**src/rtl/mac_tx_pkg.sv**
```systemverilog
`default_nettype none
// ============================================================
// mac_tx_pkg : shared types, K-symbol codes and lane helper
// Rev 1.0
// ============================================================
package mac_tx_pkg;

    typedef enum logic [2:0] {
        IDLE   = 3'd0,
        STP_S  = 3'd1,
        DATA   = 3'd2,
        END_ST = 3'd3,
        PAD_ST = 3'd4,
        SKP_OS = 3'd5
    } tx_state_e;

    localparam logic [7:0] K_STP = 8'hFB;
    localparam logic [7:0] K_END = 8'hFD;
    localparam logic [7:0] K_PAD = 8'hF7;
    localparam logic [7:0] K_COM = 8'hBC;
    localparam logic [7:0] K_SKP = 8'h1C;

    // Unsupported bus widths fall back to a single lane.
    function automatic logic [2:0] lanes(input logic [5:0] width);
        case (width)
            6'd16:   lanes = 3'd2;
            6'd32:   lanes = 3'd4;
            default: lanes = 3'd1;
        endcase
    endfunction

endpackage
`default_nettype wire

```
**src/rtl/mac_tx_framer_packer.sv**
```systemverilog
`default_nettype none
// ============================================================
// tx_symbol_packer : gathers symbols into 1/2/4-lane words
// Rev 1.0
// ============================================================
module tx_symbol_packer
    import mac_tx_pkg::*;
(
    input  logic        clk,
    input  logic        clr,
    input  logic [2:0]  num_lanes,
    input  logic        push,
    input  logic [7:0]  sym_data,
    input  logic        sym_k,
    output logic [31:0] word_data,
    output logic [3:0]  word_k,
    output logic        word_en,
    output logic        empty,
    output logic        last_slot
);

    logic [31:0] acc_data;
    logic [3:0]  acc_k;
    logic [2:0]  count;
    logic [31:0] nxt_data;
    logic [3:0]  nxt_k;

    always_comb begin
        nxt_data = acc_data;
        nxt_k    = acc_k;
        nxt_data[{count[1:0], 3'b000} +: 8] = sym_data;
        nxt_k[count[1:0]]                   = sym_k;
    end

    // The symbol being pushed now completes the current word.
    assign last_slot = (count == (num_lanes - 3'd1));
    assign empty     = (count == 3'd0);

    always_ff @(posedge clk) begin
        if (clr) begin
            acc_data  <= '0;
            acc_k     <= '0;
            count     <= '0;
            word_data <= '0;
            word_k    <= '0;
            word_en   <= 1'b0;
        end else begin
            word_en <= 1'b0;
            if (push) begin
                if (last_slot) begin
                    // Accumulator is zeroed so lanes above N stay 0 next word.
                    word_data <= nxt_data;
                    word_k    <= nxt_k;
                    word_en   <= 1'b1;
                    acc_data  <= '0;
                    acc_k     <= '0;
                    count     <= '0;
                end else begin
                    acc_data <= nxt_data;
                    acc_k    <= nxt_k;
                    count    <= count + 3'd1;
                end
            end
        end
    end

endmodule
`default_nettype wire

```
**src/rtl/mac_tx_framer.sv**
```systemverilog
`default_nettype none
// ============================================================
// mac_tx_framer : byte stream to STP/END/PAD framed TX words
// Rev 1.0
// ============================================================
module mac_tx_framer
    import mac_tx_pkg::*;
#(
    parameter int         SKP_INTERVAL = 1180,
    parameter logic [7:0] STP          = K_STP,
    parameter logic [7:0] END_S        = K_END,
    parameter logic [7:0] PAD          = K_PAD,
    parameter logic [7:0] COM          = K_COM,
    parameter logic [7:0] SKP          = K_SKP
) (
    input  logic        PCLK,
    input  logic        Reset_n,
    input  logic [5:0]  DataBusWidth,
    input  logic        s_valid,
    input  logic [7:0]  s_data,
    input  logic        s_last,
    output logic        s_ready,
    output logic [31:0] MAC_TX_Data,
    output logic [3:0]  MAC_TX_DataK,
    output logic        MAC_Data_En,
    output logic        busy
);

    localparam int CNT_W = $clog2(SKP_INTERVAL);

    tx_state_e        state;
    tx_state_e        state_nxt;
    logic [2:0]       num_lanes;
    logic [CNT_W-1:0] skp_cnt;
    logic             skp_due;
    logic             skp_expire;
    logic [1:0]       skp_idx;
    logic             push;
    logic [7:0]       sym_data;
    logic             sym_k;
    logic             pk_empty;
    logic             pk_last;

    assign skp_expire = (skp_cnt == CNT_W'(SKP_INTERVAL - 1));

    always_ff @(posedge PCLK) begin
        if (!Reset_n) begin
            state     <= IDLE;
            num_lanes <= 3'd1;
            skp_cnt   <= '0;
            skp_due   <= 1'b0;
            skp_idx   <= 2'd0;
        end else begin
            state <= state_nxt;
            if (state == IDLE && pk_empty)
                num_lanes <= lanes(DataBusWidth);
            skp_cnt <= skp_expire ? '0 : skp_cnt + CNT_W'(1);
            // A request pending at SKP_OS entry is consumed; a coincident expiry is absorbed.
            if (state == IDLE && skp_due)
                skp_due <= 1'b0;
            else if (skp_expire)
                skp_due <= 1'b1;
            skp_idx <= (state == SKP_OS) ? skp_idx + 2'd1 : 2'd0;
        end
    end

    always_comb begin
        state_nxt = state;
        push      = 1'b0;
        sym_data  = 8'h00;
        sym_k     = 1'b0;
        s_ready   = 1'b0;
        case (state)
            IDLE: begin
                if (skp_due)
                    state_nxt = SKP_OS;
                else if (s_valid)
                    state_nxt = STP_S;
            end
            STP_S: begin
                push      = 1'b1;
                sym_data  = STP;
                sym_k     = 1'b1;
                state_nxt = DATA;
            end
            DATA: begin
                s_ready = 1'b1;
                if (s_valid) begin
                    push     = 1'b1;
                    sym_data = s_data;
                    if (s_last)
                        state_nxt = END_ST;
                end
            end
            END_ST: begin
                push      = 1'b1;
                sym_data  = END_S;
                sym_k     = 1'b1;
                state_nxt = pk_last ? IDLE : PAD_ST;
            end
            PAD_ST: begin
                push     = 1'b1;
                sym_data = PAD;
                sym_k    = 1'b1;
                if (pk_last)
                    state_nxt = IDLE;
            end
            SKP_OS: begin
                push     = 1'b1;
                sym_data = (skp_idx == 2'd0) ? COM : SKP;
                sym_k    = 1'b1;
                if (skp_idx == 2'd3)
                    state_nxt = IDLE;
            end
            default: state_nxt = IDLE;
        endcase
    end

    tx_symbol_packer u_packer (
        .clk       (PCLK),
        .clr       (!Reset_n),
        .num_lanes (num_lanes),
        .push      (push),
        .sym_data  (sym_data),
        .sym_k     (sym_k),
        .word_data (MAC_TX_Data),
        .word_k    (MAC_TX_DataK),
        .word_en   (MAC_Data_En),
        .empty     (pk_empty),
        .last_slot (pk_last)
    );

    assign busy = (state != IDLE) || !pk_empty;

endmodule
`default_nettype wire
```
**config.mk**
```make
export PLATFORM = asap7
export DESIGN_NAME = mac_tx_framer
export DESIGN_NICKNAME = d
export VERILOG_FILES = /design/src/rtl/mac_tx_pkg.sv /design/src/rtl/mac_tx_framer_packer.sv /design/src/rtl/mac_tx_framer.sv
export SDC_FILE = /design/constraint.sdc
export NUM_CORES = 1
export LEC_CHECK = 0
export ABC_AREA = 1
export ABC_CLOCK_PERIOD_IN_PS = 400
export BUFFER_PORTS_ARGS = -buffer_cell BUFx3_ASAP7_75t_R
export CAP_MARGIN = 20
export CORE_ASPECT_RATIO = 1.75
export CORE_MARGIN = 1.2
export CORE_UTILIZATION = 62
export CORNER = BC
export CTS_BUF_LIST = BUFx8_ASAP7_75t_R BUFx16f_ASAP7_75t_R
export DETAILED_ROUTE_END_ITERATION = 8
export GPL_TIMING_DRIVEN = 0
export HOLD_SLACK_MARGIN = 6.0
export PLACE_DENSITY = 0.83
export SYNTH_ARGS = -nofsm -noshare
export SYNTH_HDL_FRONTEND = slang
export SYNTH_HIERARCHICAL = 1
export SYNTH_MINIMUM_KEEP_SIZE = 0
export SYNTH_SLANG_ARGS = --single-unit
export TNS_END_PERCENT = 30
```
**constraint.sdc**
```tcl
# times in ps, capacitances in fF
create_clock -name PCLK -period 400 [get_ports PCLK]
set_input_delay 20 -clock PCLK [delete_from_list [all_inputs] [get_ports PCLK]]
set_output_delay 20 -clock PCLK [all_outputs]
set_load 1 [all_outputs]
```
**asap7_excerpts/config.mk**
```make
# Excerpt of asap7/config.mk
# The design's config.mk overrides what is set with ?=.
export DONT_USE_CELLS          = *x1p*_ASAP7* *xp*_ASAP7*
export DONT_USE_CELLS          += SDF* ICG*
export IO_PLACER_H             ?= M4
export IO_PLACER_V             ?= M5
export MIN_ROUTING_LAYER       ?= M2
export MIN_CLK_ROUTING_LAYER   ?= M4
export MAX_ROUTING_LAYER       ?= M7
```
**asap7_excerpts/tech.lef**
```lef
# Excerpt of asap7/lef/asap7_tech_1x_201209.lef
LAYER M1
  TYPE ROUTING ;
  DIRECTION VERTICAL ;
  PITCH 0.036 ;
  WIDTH 0.018 ;
END M1
LAYER M2
  TYPE ROUTING ;
  DIRECTION HORIZONTAL ;
  WIDTH 0.018 ;
  PITCH 0.045 0.036 ;
END M2
LAYER M3
  TYPE ROUTING ;
  DIRECTION VERTICAL ;
  PITCH 0.036 ;
  WIDTH 0.018 ;
END M3
LAYER M4
  TYPE ROUTING ;
  DIRECTION HORIZONTAL ;
  PITCH 0.048 ;
  WIDTH 0.024 ;
END M4
LAYER M5
  TYPE ROUTING ;
  DIRECTION VERTICAL ;
  PITCH 0.048 ;
  WIDTH 0.024 ;
END M5
LAYER M6
  TYPE ROUTING ;
  DIRECTION HORIZONTAL ;
  PITCH 0.064 ;
  WIDTH 0.032 ;
END M6
LAYER M7
  TYPE ROUTING ;
  DIRECTION VERTICAL ;
  PITCH 0.064 ;
  WIDTH 0.032 ;
  TYPE ROUTING ;
  DIRECTION VERTICAL ;
END M7
# Excerpt of asap7/lef/asap7sc7p5t_28_R_1x_220121a.lef
SITE asap7sc7p5t
  CLASS CORE ;
  SIZE 0.054 BY 0.270 ;
END asap7sc7p5t
```
**asap7_excerpts/setRC.tcl**
```tcl
# Excerpt of asap7/setRC.tcl
# Resistance in kohm and capacitance in fF, per um of wire. Final timing uses extracted values instead.
set_layer_rc -layer M2 -resistance 4.62311E-02 -capacitance 1.84542E-01
set_layer_rc -layer M3 -resistance 3.63251E-02 -capacitance 1.53955E-01
set_layer_rc -layer M4 -resistance 2.03083E-02 -capacitance 1.89434E-01
set_layer_rc -layer M5 -resistance 1.93005E-02 -capacitance 1.71593E-01
set_layer_rc -layer M6 -resistance 1.18619E-02 -capacitance 1.76146E-01
set_layer_rc -layer M7 -resistance 1.25311E-02 -capacitance 1.47030E-01
set_wire_rc -signal -resistance 3.23151E-02 -capacitance 1.73323E-01
set_wire_rc -clock -resistance 5.13971E-02 -capacitance 1.44549E-01
```
**asap7_excerpts/cells.lib**
```liberty
/* An excerpt, not the whole library; the values are those that the flow read. It holds, for a
   selection of cell families, the type with the most total area after synthesis. Some cells of the
   worst setup path after synthesis are included. Some of that path's arcs have their delay table,
   with only the index points near the path's slews and loads. Of an arc's conditions, only those
   that set its delay on the path are kept. All files have the units and conditions of the first.
   Other cells, attributes and tables are omitted. */
/* asap7/lib/NLDM/asap7sc7p5t_AO_RVT_FF_nldm_211120.lib.gz */
library (asap7sc7p5t_AO_RVT_FF_nldm_211120) {
  delay_model : table_lookup;
  capacitive_load_unit (1,ff);
  leakage_power_unit : "1pW";
  time_unit : "1ps";
  voltage_unit : "1V";
  nom_temperature : 0;
  nom_voltage : 0.77;
  operating_conditions (PVT_0P77V_0C) {
    process : 1;
    temperature : 0;
    voltage : 0.77;
  }
  cell (AO21x1_ASAP7_75t_R) {
    area : 0.08748;
    leakage_power () {
      value : 82.0151;
    }
    pin (Y) {
      direction : output;
      function : "(A1 * A2) + (B)";
    }
    pin (A1) {
      direction : input;
      capacitance : 0.620008;
    }
    pin (A2) {
      direction : input;
      capacitance : 0.634173;
    }
    pin (B) {
      direction : input;
      capacitance : 0.634463;
    }
  }
}
/* asap7/lib/NLDM/asap7sc7p5t_INVBUF_RVT_FF_nldm_220122.lib.gz */
library (asap7sc7p5t_INVBUF_RVT_FF_nldm_211120) {
  lu_table_template (delay_template_7x7_x1) {
    variable_1 : input_net_transition;
    variable_2 : total_output_net_capacitance;
  }
  cell (BUFx2_ASAP7_75t_R) {
    area : 0.0729;
    pin (Y) {
      direction : output;
      function : "A";
      timing () {
        related_pin : "A";
        timing_sense : positive_unate;
        timing_type : combinational;
        cell_rise (delay_template_7x7_x1) {
          index_1 ("10, 20");
          index_2 ("2.88, 5.76, 11.52");
          values ( \
            "16.6819, 20.7855, 28.5441", \
            "19.4002, 23.4934, 31.2509" \
          );
        }
      }
    }
    pin (A) {
      direction : input;
      capacitance : 0.577042;
    }
  }
  cell (BUFx4_ASAP7_75t_R) {
    area : 0.10206;
    pin (Y) {
      direction : output;
      function : "A";
      timing () {
        related_pin : "A";
        timing_sense : positive_unate;
        timing_type : combinational;
        cell_fall (delay_template_7x7_x1) {
          index_1 ("10, 20, 40");
          index_2 ("11.52, 23.04");
          values ( \
            "27.3391, 34.754", \
            "30.7907, 38.1769", \
            "37.0947, 44.4477" \
          );
        }
      }
    }
    pin (A) {
      direction : input;
      capacitance : 0.581966;
    }
  }
  cell (INVx1_ASAP7_75t_R) {
    area : 0.04374;
    pin (Y) {
      direction : output;
      function : "!A";
      timing () {
        related_pin : "A";
        timing_sense : negative_unate;
        timing_type : combinational;
        cell_rise (delay_template_7x7_x1) {
          index_1 ("10, 20, 40");
          index_2 ("1.44, 2.88, 5.76");
          values ( \
            "8.77241, 12.5882, 20.1878", \
            "11.5546, 16.0743, 23.6779", \
            "15.3862, 21.4407, 30.6086" \
          );
        }
      }
    }
    pin (A) {
      direction : input;
      capacitance : 0.683716;
    }
  }
}
/* asap7/lib/NLDM/asap7sc7p5t_OA_RVT_FF_nldm_211120.lib.gz */
library (asap7sc7p5t_OA_RVT_FF_nldm_211120) {
  lu_table_template (delay_template_7x7_x1) {
    variable_1 : input_net_transition;
    variable_2 : total_output_net_capacitance;
  }
  cell (OAI21x1_ASAP7_75t_R) {
    area : 0.11664;
    leakage_power () {
      value : 91.5746;
    }
    pin (Y) {
      direction : output;
      function : "(!A1 * !A2) + (!B)";
      timing () {
        related_pin : "B";
        timing_sense : negative_unate;
        timing_type : combinational;
        when : "(!A1 * A2)";
        cell_fall (delay_template_7x7_x1) {
          index_1 ("10, 20, 40, 80");
          index_2 ("0.72, 1.44, 2.88");
          values ( \
            "7.78411, 9.36725, 12.2977", \
            "9.66994, 11.7389, 15.2334", \
            "12.1052, 14.8063, 19.3571", \
            "15.1958, 18.5703, 24.6103" \
          );
        }
      }
    }
    pin (A1) {
      direction : input;
      capacitance : 1.23921;
    }
    pin (A2) {
      direction : input;
      capacitance : 1.07892;
    }
    pin (B) {
      direction : input;
      capacitance : 1.37889;
    }
  }
}
/* asap7/lib/NLDM/asap7sc7p5t_SIMPLE_RVT_FF_nldm_211120.lib.gz */
library (asap7sc7p5t_SIMPLE_RVT_FF_nldm_250407) {
  lu_table_template (delay_template_7x7) {
    variable_1 : input_net_transition;
    variable_2 : total_output_net_capacitance;
  }
  cell (NAND2x1_ASAP7_75t_R) {
    area : 0.08748;
    pin (Y) {
      direction : output;
      function : "(!A) + (!B)";
      timing () {
        related_pin : "B";
        timing_sense : negative_unate;
        timing_type : combinational;
        cell_fall (delay_template_7x7) {
          index_1 ("20, 40");
          index_2 ("1.44, 2.88, 5.76");
          values ( \
            "9.95867, 13.8238, 19.9753", \
            "12.2779, 17.3905, 25.3686" \
          );
        }
      }
    }
    pin (A) {
      direction : input;
      capacitance : 1.07898;
    }
    pin (B) {
      direction : input;
      capacitance : 1.08055;
    }
  }
  cell (NAND3x1_ASAP7_75t_R) {
    area : 0.16038;
    cell_leakage_power : 109.163;
    leakage_power () {
      value : 109.163;
    }
    pin (Y) {
      direction : output;
      function : "(!A) + (!B) + (!C)";
    }
    pin (A) {
      direction : input;
      capacitance : 1.42068;
    }
    pin (B) {
      direction : input;
      capacitance : 1.38196;
    }
    pin (C) {
      direction : input;
      capacitance : 1.33341;
    }
  }
  cell (NOR2x1_ASAP7_75t_R) {
    area : 0.08748;
    cell_leakage_power : 45.8729;
    leakage_power () {
      value : 45.8729;
    }
    pin (Y) {
      direction : output;
      function : "(!A * !B)";
    }
    pin (A) {
      direction : input;
      capacitance : 1.08944;
    }
    pin (B) {
      direction : input;
      capacitance : 1.10419;
    }
  }
  cell (NOR2x2_ASAP7_75t_R) {
    area : 0.1458;
    pin (Y) {
      direction : output;
      function : "(!A * !B)";
      timing () {
        related_pin : "B";
        timing_sense : negative_unate;
        timing_type : combinational;
        cell_fall (delay_template_7x7) {
          index_1 ("20, 40");
          index_2 ("5.76, 11.52");
          values ( \
            "15.7468, 22.679", \
            "20.1329, 28.7236" \
          );
        }
      }
    }
    pin (A) {
      direction : input;
      capacitance : 2.10831;
    }
    pin (B) {
      direction : input;
      capacitance : 2.22658;
    }
  }
}
/* asap7/lib/NLDM/asap7sc7p5t_SEQ_RVT_FF_nldm_220123.lib */
library (asap7sc7p5t_SEQ_RVT_FF_nldm_220123) {
  lu_table_template (delay_template_7x7) {
    variable_1 : input_net_transition;
    variable_2 : total_output_net_capacitance;
  }
  cell (DFFHQNx1_ASAP7_75t_R) {
    area : 0.2916;
    leakage_power () {
      value : 150.698;
    }
    pin (QN) {
      direction : output;
      function : "IQN";
      timing () {
        related_pin : "CLK";
        timing_sense : non_unate;
        timing_type : rising_edge;
        cell_rise (delay_template_7x7) {
          index_1 ("5, 10");
          index_2 ("0.72, 1.44");
          values ( \
            "33.7549, 37.0862", \
            "35.3278, 38.6193" \
          );
        }
      }
    }
    pin (CLK) {
      direction : input;
      capacitance : 0.52201;
    }
    pin (D) {
      direction : input;
      capacitance : 0.62135;
    }
    ff (IQN,IQNN) {
      clocked_on : "CLK";
      next_state : "!D";
    }
  }
}
```
The excerpt's cells in the synthesized netlist
Instances and area: DFFHQNx1 (count 96, area 27.994 um^2); OAI21x1 (count 77, area 8.981 um^2); NOR2x1 (count 94, area 8.223 um^2); AO21x1 (count 77, area 6.736 um^2); NAND3x1 (count 40, area 6.415 um^2); INVx1 (count 68, area 2.974 um^2); NAND2x1 (count 23, area 2.012 um^2); NOR2x2 (count 13, area 1.895 um^2); BUFx2 (count 17, area 1.239 um^2); BUFx4 (count 1, area 0.102 um^2); other types (24) (count 89, area 11.562 um^2); all cells (count 595, area 78.134 um^2).

Cell delays on the worst setup path before layout
OpenSTA, ideal clock, no wires.

Kind: register -> register. Clock arrival at the launching flip-flop: 0.0 ps.

Arcs: DFFHQNx1 (pins CLK->QN, edges rise->rise, input transition 0.0 ps, fanout 1, load capacitance 1.33 fF, cell delay 35.1 ps, output arrival 35.1 ps); BUFx6f (pins A->Y, edges rise->rise, input transition 16.7 ps, fanout 6, load capacitance 10.13 fF, cell delay 18.4 ps, output arrival 53.4 ps); INVx4 (pins A->Y, edges rise->fall, input transition 13.7 ps, fanout 2, load capacitance 3.98 fF, cell delay 7.1 ps, output arrival 60.5 ps); NAND3x2 (pins A->Y, edges fall->rise, input transition 8.4 ps, fanout 2, load capacitance 3.70 fF, cell delay 11.8 ps, output arrival 72.3 ps); INVx4 (pins A->Y, edges rise->fall, input transition 21.8 ps, fanout 3, load capacitance 3.84 fF, cell delay 8.3 ps, output arrival 80.6 ps); NAND2x2 (pins B->Y, edges fall->rise, input transition 9.9 ps, fanout 4, load capacitance 5.19 fF, cell delay 13.2 ps, output arrival 93.8 ps); NAND2x1 (pins B->Y, edges rise->fall, input transition 20.2 ps, fanout 3, load capacitance 2.72 fF, cell delay 13.4 ps, output arrival 107.3 ps); INVx1 (pins A->Y, edges fall->rise, input transition 17.8 ps, fanout 2, load capacitance 1.82 fF, cell delay 12.1 ps, output arrival 119.3 ps); BUFx2 (pins A->Y, edges rise->rise, input transition 15.3 ps, fanout 10, load capacitance 8.37 fF, cell delay 25.7 ps, output arrival 145.1 ps); NOR2x2 (pins B->Y, edges rise->fall, input transition 27.7 ps, fanout 10, load capacitance 10.95 fF, cell delay 24.3 ps, output arrival 169.3 ps); BUFx4 (pins A->Y, edges fall->fall, input transition 38.0 ps, fanout 10, load capacitance 12.84 fF, cell delay 37.3 ps, output arrival 206.7 ps); NAND3x1 (pins C->Y, edges fall->rise, input transition 22.0 ps, fanout 1, load capacitance 1.38 fF, cell delay 18.4 ps, output arrival 225.1 ps); OAI21x1 (pins B->Y, edges rise->fall, input transition 20.7 ps, fanout 1, load capacitance 0.62 fF, cell delay 9.5 ps, output arrival 234.5 ps).

Arrival: 234.5 ps. Data required time: 388.8 ps. Setup slack: 154.3 ps.

==> results.yml <==
run_status:
  run_status: "finished, final reports clean"
die:
  die_w_um: 10.9
  start_util_pct: 63.6
  num_rows: 54
  num_io_pins: 57
  dieArea_um2: 188
  coreArea_um2: 123
  die_h_um: 17.3
synthesis:
  synth_xor_area_share_pct: 3.13
  yosysTopAreaCell: "DFFHQNx1"
  ys_seq_area_share_pct: 35.8
  yosys_warnings: 33
  synth_fa_ha_area_share_pct: 0
  synth_comb_area_leader: "simple AND/OR/NAND/NOR gates"
  synth_common_cells: "96 x DFFHQNx1, 94 x NOR2x1, 77 x AO21x1, 77 x OAI21x1, 68 x INVx1"
  synth.area.top_cells: "DFFHQNx1 36%, OAI21x1 11%, NOR2x1 11%, AO21x1 8.6%, NAND3x1 8.2%"
  synth-seq-cells: 96
  synth_compound_area_share_pct: 22.2
  syn_inst: 595
  netlist_area_um2: 78.1
  avgSynthCellArea_um2: 0.131
  netlist.area_leader.share_pct: 35.8
  ys_async_sr_fraction_pct: 0
  synthSimpleGateAreaFrac_pct: 29.0
  synth_cell_types: 34
  synth_nets: 613
  yosysMostFrequentCell: "DFFHQNx1"
  ys.flop_type: "DFFHQNx1"
place:
  gp_congestion: 0.574
  dp.cells: 758
  portBuffers: 55
  dpl.hpwl_um: 1090
  dp_slack_ps: 130
pwr:
  power.leakage_uw: 0.0545
  total_power_uw: 1990
  power.density_nw_per_um2: 22400
  clkPwrFrac_pct: 14.5
  seqPwrFrac_pct: 29.2
  power.internal_uw: 1120
  power.share.switching_pct: 44.0
  ir_drop_uv: 7520
  switchingPower_uw: 876
  pwr-share-comb_pct: 56.3
critical_path:
  cp_max_fo: 10
  worst-path-buf-inv: 6
  rr_worst_depth: 12
  critPathKind: "flip-flop to flip-flop"
  ff2ff_setup_slack_ps: 132
  end_kind: "flip-flop"
  cp_num_cells: 12
  start_kind: "flip-flop"
  crit_family: "buffers and inverters"
  slowest_stage: "BUFx4"
  path_cells: "BUFx6f, INVx4, NAND3x2, INVx4, NAND2x2, NAND2x1, INVx1, BUFx2, NOR2x2, BUFx4, NAND3x1, OAI21x1"
  max_stage_delay_ps: 40
  critPathMostFrequentCell: "INVx4"
  cp.arrival_ps: 309
  required_ps: 441
  r2r-end: "u_packer/word_data[7]"
  timing.rr.start: "state[1]"
global_routing:
  grtUsageTotal_pct: 9.13
  grt_start_max_net_pins: 17
  grt-ovfl-total: 0
  grt_pass1_vias: 4952
  grt_pass1_wl_um: 2280
cells_and_area:
  area_growth_pct: 13.9
  seqCellArea_um2: 28.0
  multi_input_area_um2: 42.4
  antennaDiodeCount: 0
  drive_gt1_share_pct: 25.9
  fin_cells: 775
  nFillCells: 657
  fin_nets: 680
routing:
  post_drt_via_cell_ratio: 6.36
  m4WireLength_um: 86
  wl_per_cell_um: 1.76
  drtPass1Iterations: 4
  vias: 4931
  drc_errors: 0
  wl_um: 1370
  ant_nets: 0
  drt-initial-drc-count: 49
  dr_wl_m3_um: 785
  wirelength_m2_um: 449
hold_path:
  hp-start: "Reset_n"
  hp-class: "input pin to flip-flop"
  holdPathStages: 4
  worstHoldEndpoint: "skp_due"
clock_tree:
  clk_path_buf_depth: 2
  clk_pin_slew_worst_paths_ps: 15
  post_cts.repair.setup_buffers: 0
  cts.htree.levels: 3
  ctsRootBufferMaster: "BUFx8"
  clock_latency_ps: 43
  cts_buffers: 9
  cts_tree: "built"
  clock-sinks: 96
timing:
  max_freq_mhz: 3730
  slew_headroom_pct: 76.9
  post-route-period-util_pct: 67.0
  setup_viol: 0
  fin_ws_ps: 132
  tightest_slew_ps: 74.0
  rsz0062_at_grt: "no"
  fin_worst_skew_ps: 4.15
  slew_viol_final: 0
  period_needed_ps: 268
  fin_setup_tns_ps: 0
  finalHoldViolCount: 0
run:
  cap_violations: 0
-- final cells by class --
type | count | area share [%]
clock inverters | 5 | 0.656
flip-flops and latches | 96 | 31.5
clock buffers | 11 | 2.49
well taps | 108 | 3.54
multi-input cells | 383 | 47.7
repair buffers | 56 | 5.49
inverters | 79 | 4.16
plain buffers | 37 | 4.49
-- registers in the layout, summed over array words and instances, names as in the netlist --
signal	count
u_packer/count	3
state	3
skp_due	1
skp_idx	2
u_packer/acc_k	4
u_packer/word_en	1
u_packer/word_k	4
u_packer/acc_data	32
skp_cnt	11
u_packer/word_data	32
num_lanes	3
-- kinds of logic after synthesis --
family	after synthesis
and+or+nand+nor	201
AOI/OAI and AO/OA	167
buffers and inverters	116
DFF	96
xor gates and xnor gates	15
-- layout by cell type (no fill, tap or decap), types with 2 or more instances in the layout --
cell type / count
INVx1: 68
BUFx12f: 3
AO21x1: 77
INVx4: 2
NAND2x2: 7
OAI21x1: 77
NOR2x2: 13
NAND3x1: 40
OR2x2: 5
BUFx16f: 2
BUFx2: 18
BUFx8: 9
OA21x2: 4
BUFx3: 62
XOR2x2: 8
AND4x1: 3
AOI21x1: 7
XOR2x1: 2
XNOR2x2: 4
AND3x1: 4
INVx3: 4
BUFx4f: 2
INVx2: 9
DFFHQNx1: 96
NOR2x1: 94
NAND3x2: 4
AND2x2: 5
BUFx6f: 7
NAND2x1: 23
-- tightest hold or removal path, stage by stage --
cell and delay [ps]:
BUFx2 10, BUFx2 18, OAI21x1 7, AOI21x1 5
-- power groups by stage --
stage               sequential (uW)  clock, uW  combinational, uW
finish                          583        289               1120
CTS                             583        290               1120
global placement                594          0               1100
global route                    587        299               1160
floorplan                       590          0                984
detailed placement              597          0               1120
-- metal layers --
metal  GRT usage [%]  up-vias  share of wire [%]
M6                 0        0                  0
M3              21.7      214                 58
M7                 0        -                  0
M1                 -     2023                  -
M2              16.9     2649                 33
M4              1.97       45                6.3
M5              3.06        0                3.2
-- how the worst max path moves through the flow --
stage	from	end	slack, ps
after floorplan	state[1]	u_packer/word_data[10]	154
after global placement	state[1]	u_packer/word_data[7]	133
after detailed placement	state[1]	u_packer/word_data[7]	130
after CTS	state[1]	u_packer/word_data[7]	136
after global routing	state[1]	u_packer/word_data[21]	123
final	state[1]	u_packer/word_data[7]	132
-- through the flow --
step / util (%) / hold WS, ps / area (um^2)
2_1_floorplan: - / 34.0 / 78.1
3_3_place_gp: 70.1 / 34.7 / 86.1
3_5_place_dp: 70.1 / 35.0 / 86.1
4_1_cts: 72.4 / 6.65 / 89.0
5_1_grt: 72.4 / 6.50 / 89.0
6_report: 72.4 / 7.28 / 89.0
-- timing repair --
item	in CTS	in global routing
hold buffers	1	0
resized for setup	0	0
hold endpoints to repair	5	0
(Power assumes the default switching activity.)
